File: src/rtl/pc_sequencer.sv
// Next-PC sequencer with sequential, relative, absolute, call and return modes,
// backed by a circular return-address stack that overwrites its oldest entry when full.
module pc_sequencer #(
    parameter int               WIDTH        = 64,
    parameter int               RAS_DEPTH    = 4,
    parameter int               INC          = 4,
    parameter logic [WIDTH-1:0] RESET_VECTOR = '0
) (
    input  logic                       clock,
    input  logic                       reset,
    input  logic                       load,
    input  logic [2:0]                 PS,
    input  logic [WIDTH-1:0]           X,
    output logic [WIDTH-1:0]           PC_out,
    output logic [WIDTH-1:0]           PC4,
    output logic [WIDTH-1:0]           Adder_Out,
    output logic [$clog2(RAS_DEPTH):0] ras_count,
    output logic                       ras_empty,
    output logic                       ras_full,
    output logic                       ras_ovf,
    output logic                       ras_unf
);

    localparam int               PTR_W    = $clog2(RAS_DEPTH);
    localparam int               CNT_W    = PTR_W + 1;
    localparam logic [CNT_W-1:0] FULL_CNT = CNT_W'(RAS_DEPTH);
    localparam logic [WIDTH-1:0] STEP     = WIDTH'(INC);

    typedef enum logic [2:0] {
        PS_HOLD  = 3'b000,
        PS_SEQ   = 3'b001,
        PS_REL   = 3'b010,
        PS_ABS   = 3'b011,
        PS_CALL  = 3'b100,
        PS_RET   = 3'b101,
        PS_ICALL = 3'b110,
        PS_RSVD  = 3'b111
    } ps_e;

    logic [WIDTH-1:0] r_pc;
    logic [WIDTH-1:0] r_stack [RAS_DEPTH];
    logic [PTR_W-1:0] r_top;
    logic [CNT_W-1:0] r_count;
    logic             r_ovf;
    logic             r_unf;

    logic [WIDTH-1:0] w_pc4;
    logic [WIDTH-1:0] w_adder;
    logic [WIDTH-1:0] w_next_pc;
    logic [PTR_W-1:0] w_top_inc;
    logic             w_push;
    logic             w_pop;
    logic             w_empty;

    assign w_pc4     = r_pc + STEP;
    assign w_adder   = r_pc + X;
    assign w_top_inc = r_top + PTR_W'(1);
    assign w_empty   = (r_count == '0);

    // NOTE: every output of this block gets a default first, so no path can infer a latch.
    always_comb begin
        w_next_pc = r_pc;
        w_push    = 1'b0;
        w_pop     = 1'b0;
        case (ps_e'(PS))
            PS_SEQ:   w_next_pc = w_pc4;
            PS_REL:   w_next_pc = w_adder;
            PS_ABS:   w_next_pc = X;
            PS_CALL: begin
                w_next_pc = w_adder;
                w_push    = 1'b1;
            end
            PS_RET: begin
                w_next_pc = w_empty ? w_pc4 : r_stack[r_top];
                w_pop     = 1'b1;
            end
            PS_ICALL: begin
                w_next_pc = X;
                w_push    = 1'b1;
            end
            default:  w_next_pc = r_pc;
        endcase
    end

    // NOTE: the stack storage has no reset; r_count gates every read, so stale entries are never visible.
    always_ff @(posedge clock) begin
        if (!reset && load && w_push) begin
            r_stack[w_top_inc] <= w_pc4;
        end
    end

    // NOTE: all state registers use non-blocking assignments so every update sees pre-edge values.
    always_ff @(posedge clock) begin
        if (reset) begin
            r_pc    <= RESET_VECTOR;
            r_top   <= '0;
            r_count <= '0;
            r_ovf   <= 1'b0;
            r_unf   <= 1'b0;
        end else begin
            r_unf <= 1'b0;
            if (load) begin
                r_pc <= w_next_pc;
                if (w_push) begin
                    // A push while full lands on the oldest slot, which is the one just past the top.
                    r_top <= w_top_inc;
                    if (r_count == FULL_CNT) begin
                        r_ovf <= 1'b1;
                    end else begin
                        r_count <= r_count + CNT_W'(1);
                    end
                end else if (w_pop) begin
                    if (w_empty) begin
                        r_unf <= 1'b1;
                    end else begin
                        r_top   <= r_top - PTR_W'(1);
                        r_count <= r_count - CNT_W'(1);
                    end
                end
            end
        end
    end

    assign PC_out    = r_pc;
    assign PC4       = w_pc4;
    assign Adder_Out = w_adder;
    assign ras_count = r_count;
    assign ras_empty = w_empty;
    assign ras_full  = (r_count == FULL_CNT);
    assign ras_ovf   = r_ovf;
    assign ras_unf   = r_unf;

endmodule

File: config.mk
export PLATFORM = ihp-sg13g2
export DESIGN_NAME = pc_sequencer
export DESIGN_NICKNAME = d
export VERILOG_FILES = /design/src/rtl/pc_sequencer.sv
export SDC_FILE = /design/constraint.sdc
export NUM_CORES = 1
export LEC_CHECK = 0
export ABC_AREA = 1
export BUFFER_PORTS_ARGS = -buffer_cell sg13g2_buf_2
export CAP_MARGIN = 30
export CORE_UTILIZATION = 35
export DETAILED_ROUTE_END_ITERATION = 12
export HOLD_SLACK_MARGIN = 0.05
export SLEW_MARGIN = 20
export SYNTH_ARGS = -nofsm -noshare
export SYNTH_HDL_FRONTEND = slang
export SYNTH_SLANG_ARGS = --single-unit
File: constraint.sdc
create_clock -name clock -period 5.41 [get_ports clock]
set_input_delay 1.082 -clock clock [delete_from_list [all_inputs] [get_ports clock]]
set_output_delay 1.082 -clock clock [all_outputs]
set_load 0.05 [all_outputs]
==> results of run 1 <==
==> critical path, delay by kind of cell <==
kind | cells | cell delay [ps]
simple gates | 9 | 660
compound gates | 1 | 150
buf+inv | 37 | 2570
==> cell families (layout without fill, tap and decap cells) <==
family / after synthesis / after routing / share of synthesized area [%]
AO/OA/AOI/OAI: 700 / 700 / 18.6
XOR/XNOR: 107 / 107 / 4.18
buffers and inverters: 550 / 974 / 9.32
flip-flops: 329 / 329 / 43.4
multiplexers: 92 / 92 / 4.50
other: 1 / 329 / 0.0196
AND/OR/NAND/NOR: 922 / 922 / 20.0
==> cell usage in the layout, fill, tap and decap left out, drive strengths merged <==
master,netlist,final
xor2,14,14
and3,15,15
nand2,413,413
a22oi,17,17
a21oi,296,296
xnor2,93,93
nand2b,45,45
inv,318,319
a21o,3,3
a221oi,91,91
o21ai,293,293
nand4,8,8
nor4,16,16
tiehi,1,329
buf,232,655
nand3b,2,2
and2,48,48
mux2,92,92
nor2b,43,43
nor3,39,39
dfrbpq,329,329
nand3,67,67
nor2,226,226
==> layout make-up <==
type	instances	area, sq um
repair buffers	597	4990
inverters	318	1730
multi-input cells	1821	17800
flip-flops and latches	329	16100
tie cells	329	2390
fillers	6505	58800
clock inverters	1	5.44
clock buffers	58	2630
==> sequential cells by signal, summed over array words and instances, names as in the netlist, named ones only <==
name	flops
r_top	2
r_stack	256
ras_ovf	1
ras_unf	1
ras_count	3
PC_out	64
==> worst paths after layout <==
check           startpoint             to
min reg2reg  r_stack[2][1]  r_stack[2][1]
min          r_stack[2][1]  r_stack[2][1]
max reg2reg      PC_out[2]     PC_out[62]
max                   X[0]   Adder_Out[7]
==> layer usage <==
metal   vias to the layer above  GRT usage (%)  routed length (microns)
Metal5                        -              0                        0
Metal4                        0              0                     1710
Metal2                     8781           18.9                    43900
Metal3                      319           15.8                    44600
Metal1                    10290              -                        -
==> what timing repair did <==
item,4_1_cts,5_1_grt
setup buffers,5,86
hold buffers,0,0
setup endpoints to repair,14,38
pin swaps,7,31
resized for setup,9,70
==> where the power goes <==
part           internal [mW]  switching [mW]
Clock                   1.56           0.784
Sequential              3.69           0.106
Combinational          0.423           0.918
Total                   5.67            1.81
==> flow_metrics.py, run 1 <==
metrics = {
    "setup_path": {
        "cp_common_cell": "buf_1",
        "crit_type": "primary input to output pin",
        "r2r_slack_ps": 1180,
        "cp.required_ps": 4330,
        "cpMaxStageDelayCell": "o21ai_1",
        "slowest_delay_ps": 150,
        "start_kind": "primary input",
        "arrival_ps": 4510,
        "worst-r2r-cell-count": 38,
        "path_max_fanout": 3,
        "end_kind": "output pin",
    },
    "floorplan": {
        "die_x_microns": 361,
        "rows": 85,
        "die_y_microns": 361,
        "core_sq_mm": 0.104,
        "io_pins": 269,
        "n_tap_cell": 0,
        "die_area_sq_mm": 0.130,
        "start_util_pct": 35.6,
    },
    "power_and_ir_drop": {
        "vdd_ir_drop_max_mv": 5.69,
        "p_per_area_mw_per_mm2": 164,
        "finalPower_mw": 7.48,
        "p_leak_nw": 3880,
    },
    "grt": {
        "grt_max_degree": 9,
        "grt_pass1_wl_mm": 133,
        "grt_pass1_vias": 19347,
        "antenna_found_initial": 0,
        "overflow": 0,
        "track_usage_pct": 8.61,
    },
    "timing": {
        "timing.final.ws_setup_ps": -181,
        "fin_skew_ps": 10.6,
        "rsz0062_at_grt": "true",
        "finalHoldViolations": 0,
        "worstMarginPinSlew_ps": 985,
        "finalMaxSlewViolations": 0,
        "finalSetupTns_ps": -181,
        "drv_fanout": 0,
        "finalCritPeriodShare_pct": 103,
        "whs_ps": 287,
        "relSlewSlack_pct": 60.7,
        "finalSetupViolations": 1,
        "min_period_ps": 5590,
        "maxClockFrequency_mhz": 179,
    },
    "synthesis": {
        "ys_types": 31,
        "synth_top_area_share_pct": 43.4,
        "synth_warnings": 1,
        "yosysMostFrequentCell": "nand2_1",
        "synth_area_leader_cell": "dfrbpq_1",
        "syn_inst": 2701,
        "synth_area_leaders": "dfrbpq_1, nand2_1, a21oi_1, o21ai_1, inv_1",
        "yosys-top-cells-count": "nand2_1, dfrbpq_1, inv_1",
        "avgSynthCellArea_sq_um": 13.7,
        "seq_area_frac_synth_pct": 43.4,
        "synth_seq_cells": 329,
        "syn_area_sq_mm": 0.0371,
        "synthFlopType": "dfrbpq_1",
    },
    "detailed_routing": {
        "wl_per_cell_microns": 26.1,
        "routed-via-count": 19390,
        "drt-total-wl_mm": 90.2,
        "avgViaCountPerCell": 5.62,
        "drtIter0Drc": 977,
        "drc": 0,
        "antenna_left": 0,
        "first_pass_iters": 5,
    },
    "placed_design": {
        "dp.cells": 3306,
        "dpl-instance-area_sq_mm": 0.0420,
        "pre_cts_ws_ps": -90.5,
        "dpl.hpwl_mm": 71.7,
        "portBuffers": 268,
        "gp_congestion": 0.535,
    },
    "cells_and_area": {
        "syn2layout_area_growth_pct": 23.0,
        "drive_gt1_share_pct": 12.3,
        "stdcell_count": 3453,
        "fin_util_pct": 43.7,
        "fin_area_sq_mm": 0.0457,
        "diodes": 0,
        "fin_nets": 3517,
    },
    "clocking": {
        "clk_path_buf_depth": 3,
        "clk_pin_slew_ps": 30,
        "clock-sinks": 329,
        "cts_buffers": 51,
        "clk_latency_ps": 280,
        "cts_root_buffer": "buf_16",
        "htreeDepth": 3,
        "cts_tree": "built",
    },
    "run_status": {
        "violations": "setup timing",
        "outcome": "finished with violations",
    },
    "hold_path": {
        "hold_class": "register to register",
        "min_path_cells": 2,
    },
    "flow_run": {
        "maxCapViolations": 0,
    },
}
Note: power is estimated with default switching activity, not from simulation.
==> run 2: changes to the inputs <==
--- a/config.mk
+++ b/config.mk
@@ -8,6 +8,7 @@
 export ABC_AREA = 1
 export BUFFER_PORTS_ARGS = -buffer_cell sg13g2_buf_2
 export CAP_MARGIN = 30
+export CORE_ASPECT_RATIO = 1.2
 export CORE_UTILIZATION = 35
 export DETAILED_ROUTE_END_ITERATION = 12
 export HOLD_SLACK_MARGIN = 0.05
==> flow_metrics.py, run 2 (synthesis results as in run 1) <==
metrics = {
    "timing": {
        "timing.final.ws_setup_ps": -31.0,
        "worstMarginPinSlew_ps": 1090,
        "relSlewSlack_pct": 56.6,
        "finalHoldViolations": 0,
        "finalCritPeriodShare_pct": 101,
        "rsz0062_at_grt": "true",
        "drv_fanout": 0,
        "finalSetupViolations": 2,
        "min_period_ps": 5440,
        "whs_ps": 289,
        "finalMaxSlewViolations": 0,
        "maxClockFrequency_mhz": 184,
        "fin_skew_ps": 6.58,
    },
    "cells_and_area": {
        "fin_area_sq_mm": 0.0454,
        "largest_reg_flops": 256,
        "diodes": 0,
        "largest_register": "r_stack",
        "final_cell_mix": "nand2_1, tiehi, dfrbpq_1",
        "drive_gt1_share_pct": 11.9,
        "multi_input_area_sq_mm": 0.0177,
        "syn2layout_area_growth_pct": 22.2,
        "fin_nets": 3486,
        "fin_util_pct": 43.0,
        "fillers": 6684,
        "layout_commonest_cell": "nand2_1",
        "seq_area_sq_mm": 0.0161,
    },
    "floorplan": {
        "die_area_sq_mm": 0.130,
        "rows": 94,
        "n_tap_cell": 0,
        "die_y_microns": 392,
        "core_sq_mm": 0.105,
        "start_util_pct": 35.2,
        "die_x_microns": 332,
        "io_pins": 269,
    },
    "grt": {
        "grt_pass1_vias": 19431,
        "grt_pass1_wl_mm": 137,
        "overflow": 0,
        "antenna_found_initial": 0,
        "track_usage_pct": 8.95,
        "grt_max_degree": 9,
    },
    "setup_path": {
        "slowest_delay_ps": 180,
        "rr_endpoint": "PC_out[34]",
        "r2r-start": "PC_out[4]",
        "cp.required_ps": 4330,
        "arrival_ps": 4360,
        "cp_common_cell": "buf_1",
        "worst-r2r-cell-count": 46,
        "r2r_slack_ps": 910,
        "end_kind": "output pin",
        "cpMaxStageDelayCell": "dfrbpq_1",
        "crit_type": "register to output pin",
        "start_kind": "register",
        "path_max_fanout": 3,
    },
    "power_and_ir_drop": {
        "vdd_ir_drop_max_mv": 6.65,
        "finalPower_mw": 7.47,
        "p_leak_nw": 3940,
        "p_per_area_mw_per_mm2": 165,
    },
    "clocking": {
        "cts_root_buffer": "buf_16",
        "cts_buffers": 51,
        "clk_pin_slew_ps": 20,
        "clk_latency_ps": 290,
        "clock-sinks": 329,
        "htreeDepth": 3,
        "clk_path_buf_depth": 3,
        "cts_tree": "built",
    },
    "detailed_routing": {
        "drtIter0Drc": 1015,
        "wl_per_cell_microns": 26.7,
        "drc": 0,
        "drt-total-wl_mm": 91.5,
        "first_pass_iters": 5,
        "routed-via-count": 19458,
        "antenna_left": 0,
        "avgViaCountPerCell": 5.69,
    },
    "run_status": {
        "violations": "setup timing",
        "outcome": "finished with violations",
    },
    "hold_path": {
        "min_path_cells": 2,
        "min-delay-start": "r_stack[2][2]",
        "hold_end": "r_stack[2][2]",
        "hold_class": "register to register",
    },
    "placed_design": {
        "portBuffers": 268,
        "dpl.hpwl_mm": 73.9,
        "gp_congestion": 0.533,
        "dpl-instance-area_sq_mm": 0.0419,
    },
    "flow_run": {
        "maxCapViolations": 0,
    },
}
[run 2: changes by cell type in the layout (fill, tap and decap cells not counted), moves of 4 or more]
| cell | delta |
|---|---|
| buf_1 | -28 |
| buf_2 | -4 |
| nand2_1 | +8 |
| nand2_2 | -8 |
[run 2: how the worst max path moves through the flow]
| stage | slack [ps] | cells past startpoint | start | endpoint |
|---|---|---|---|---|
| 3_3_place_gp | -20 | 41 | X[1] | Adder_Out[62] |
| 2_1_floorplan | 640 | 39 | X[0] | Adder_Out[62] |
| 6_report | -30 | 44 | PC_out[4] | PC4[34] |
| 3_5_place_dp | -40 | 44 | X[1] | Adder_Out[63] |
| 4_1_cts | -70 | 33 | PC_out[2] | PC4[62] |
| 5_1_grt | -310 | 44 | PC_out[4] | PC4[34] |
[run 2: metal layers]
layer   GRT usage, %  wire length (microns)  vias to the layer above
Metal1             -                      -                    10241
Metal4         0.130                   2610                        8
Metal2          21.6                  47300                     8798
Metal3          14.7                  41500                      411
Metal5             0                     72                        -
[run 2: power by group]
group	internal (mW)	switching (mW)	total, mW
Clock	1.56	0.785	2.35
Combinational	0.416	0.911	1.33
Sequential	3.69	0.108	3.79
[run 2: through the flow]
stage                     cells  setup TNS, ps  setup slack [ps]
final                      3422          -39.6             -31.0
after global routing       3422          -1780              -308
after CTS                  3358           -134             -72.6
after detailed placement   3292           -106             -41.2
after global placement     3292          -45.3             -18.3
after floorplan            3029              0               638
[run 2: critical path, delay by kind of cell, from the launching register on]
family	cells	cell delay (ps)
xor+xnor	1	130
buf+inv	20	1450
flops	1	180
simple gates	23	2260
[run 2: what timing repair did]
item | CTS | global route
hold buffers | 0 | 0
gates resized for setup | 4 | 65
pin swaps | 8 | 33
hold endpoints to repair | 0 | 0
endpoints found under the setup margin | 13 | 38
setup buffers | 7 | 65
[run 2: area by class of cell]
type | instances | share of cell area [%]
tie cells | 329 | 5.26
inverters | 318 | 3.82
flip-flops and latches | 329 | 35.5
clock buffers | 58 | 5.80
multi-input cells | 1821 | 39.1
repair buffers | 566 | 10.5
clock inverters | 1 | 0.0120
==> run 3: changes to the inputs <==
--- a/config.mk
+++ b/config.mk
@@ -12,6 +12,7 @@
 export CORE_UTILIZATION = 35
 export DETAILED_ROUTE_END_ITERATION = 12
 export HOLD_SLACK_MARGIN = 0.05
+export PLACE_DENSITY = 0.55
 export SLEW_MARGIN = 20
 export SYNTH_ARGS = -nofsm -noshare
 export SYNTH_HDL_FRONTEND = slang
==> flow_metrics.py, run 3 (synthesis results as in run 1) <==
metrics = {
    "timing": {
        "finalHoldViolations": 0,
        "drv_fanout": 0,
        "whs_ps": 288,
        "rsz0062_at_grt": "true",
        "finalCritPeriodShare_pct": 98.8,
        "min_period_ps": 5350,
        "relSlewSlack_pct": 59.9,
        "fin_skew_ps": 9.89,
        "finalSetupViolations": 0,
        "finalMaxSlewViolations": 0,
        "worstMarginPinSlew_ps": 1010,
        "maxClockFrequency_mhz": 187,
    },
    "setup_path": {
        "rr_endpoint": "PC_out[60]",
        "cp.required_ps": 4330,
        "arrival_ps": 4260,
        "path_max_fanout": 4,
        "cpMaxStageDelayCell": "nor4_2",
        "end_kind": "output pin",
        "worst-r2r-cell-count": 37,
        "r2r-start": "PC_out[2]",
        "critPathBufInv": 3,
        "start_kind": "register",
        "r2r_slack_ps": 1000,
        "critPathTopFamily": "simple AND/OR/NAND/NOR gates",
        "crit_type": "register to output pin",
        "slowest_delay_ps": 230,
    },
    "cells_and_area": {
        "fillers": 6736,
        "largest_reg_flops": 256,
        "fin_nets": 3493,
        "diodes": 0,
        "syn2layout_area_growth_pct": 22.4,
        "stdcell_count": 3429,
        "fin_area_sq_mm": 0.0454,
        "largest_register": "r_stack",
        "final_cell_mix": "nand2_1, tiehi, dfrbpq_1",
        "layout_commonest_cell": "nand2_1",
        "drive_gt1_share_pct": 12.0,
    },
    "clocking": {
        "clk_pin_slew_ps": 30,
        "clk_latency_ps": 290,
        "cts_root_buffer": "buf_16",
        "clock-sinks": 329,
        "cts_tree": "built",
        "htreeDepth": 3,
        "clk_path_buf_depth": 3,
        "cts_buffers": 51,
    },
    "floorplan": {
        "start_util_pct": 35.2,
        "rows": 94,
        "io_pins": 269,
        "die_area_sq_mm": 0.130,
        "die_x_microns": 332,
        "die_y_microns": 392,
        "core_sq_mm": 0.105,
        "n_tap_cell": 0,
    },
    "grt": {
        "metal3_usage_pct": 14.7,
        "metal2_usage_pct": 22.3,
        "use_metal4_pct": 0.0358,
        "busiest_layer": "Metal2",
        "grt_max_degree": 9,
        "antenna_found_initial": 0,
        "grt_pass1_vias": 19679,
        "overflow": 0,
        "track_usage_pct": 9.08,
        "grt_pass1_wl_mm": 140,
    },
    "run_status": {
        "outcome": "finished clean",
    },
    "power_and_ir_drop": {
        "pwr-share-seq_pct": 50.7,
        "p_int_mw": 5.66,
        "p_leak_nw": 3930,
        "vdd_ir_drop_max_mv": 4.91,
        "pwr-share-clk_pct": 31.5,
        "comb_power_share_pct": 17.8,
        "p_per_area_mw_per_mm2": 165,
        "sw_frac_of_total_pct": 24.3,
        "power.switching_mw": 1.82,
    },
    "hold_path": {
        "min-delay-start": "r_stack[2][1]",
        "hold_class": "register to register",
        "min_path_cells": 2,
        "hold_end": "r_stack[2][1]",
    },
    "detailed_routing": {
        "first_pass_iters": 6,
        "antenna_left": 0,
        "drt-total-wl_mm": 92.8,
        "drtIter0Drc": 1173,
        "routed-via-count": 19628,
        "wl_per_cell_microns": 27.1,
        "avgViaCountPerCell": 5.72,
        "drc": 0,
    },
    "flow_run": {
        "maxCapViolations": 0,
    },
    "placed_design": {
        "dpl.hpwl_mm": 74.6,
        "portBuffers": 268,
        "dpl-instance-area_sq_mm": 0.0420,
        "gp_congestion": 0.550,
        "dp.cells": 3308,
    },
}
## run 3: cell count changes in the layout (fill, tap and decap cells not counted), sizes merged
| cell | change |
|---|---|
| buf | +7 |
## run 3: power by group through the flow
stage / Sequential (mW) / Clock [mW] / Combinational (mW)
after global routing: 3.81 / 2.47 / 1.47
after floorplan: 3.84 / 0 / 0.883
after CTS: 3.79 / 2.37 / 1.32
final: 3.79 / 2.36 / 1.33
after global placement: 3.81 / 0 / 1.29
after detailed placement: 3.82 / 0 / 1.31
## run 3: layout make-up
class / count / area [sq um] / share of cell area, %
Clock buffer: 58 / 2630 / 5.79
Multi-Input combinational cell: 1821 / 17800 / 39.1
Inverter: 318 / 1730 / 3.81
Sequential cell: 329 / 16100 / 35.5
Tie cell: 329 / 2390 / 5.26
Clock inverter: 1 / 5.44 / 0.0120
Timing Repair Buffer: 573 / 4800 / 10.6
## run 3: repair_timing
item / 4_1_cts / 5_1_grt
setup buffers: 8 / 54
pin swaps: 6 / 32
resized for setup: 5 / 64
setup endpoints to repair: 16 / 38
hold buffers: 0 / 0
cloned: 0 / 0
## run 3: worst min-delay path: stages, from the launching register on
cell and delay, ps:
dfrbpq_1 170, nand2_1 40, o21ai_1 40
## run 3: through the flow
step,power [mW],setup slack [ps],util [%],TNS (ps)
after floorplan,4.72,638,-,0
after global placement,5.11,-40.5,39.8,-123
after detailed placement,5.13,-84.4,39.8,-391
after CTS,7.48,-61.2,42.4,-61.2
after global routing,7.75,-244,43.1,-947
final,7.48,63.7,43.1,0
## run 3: per-layer routing
layer / wire length [microns] / share of wire [%]
Metal4: 1920 / 2.1
Metal5: 11 / 0.012
Metal3: 41600 / 45
Metal2: 49200 / 53
## run 3: worst max-delay path by stage
stage,startpoint,end,slack (ps),cells after the start
floorplan,X[0],Adder_Out[62],640,39
global placement,X[0],Adder_Out[60],-40,40
detailed placement,X[1],Adder_Out[63],-80,44
CTS,PC_out[4],PC4[62],-60,34
global route,PC_out[2],PC4[62],-240,34
finish,PC_out[2],PC4[62],60,34
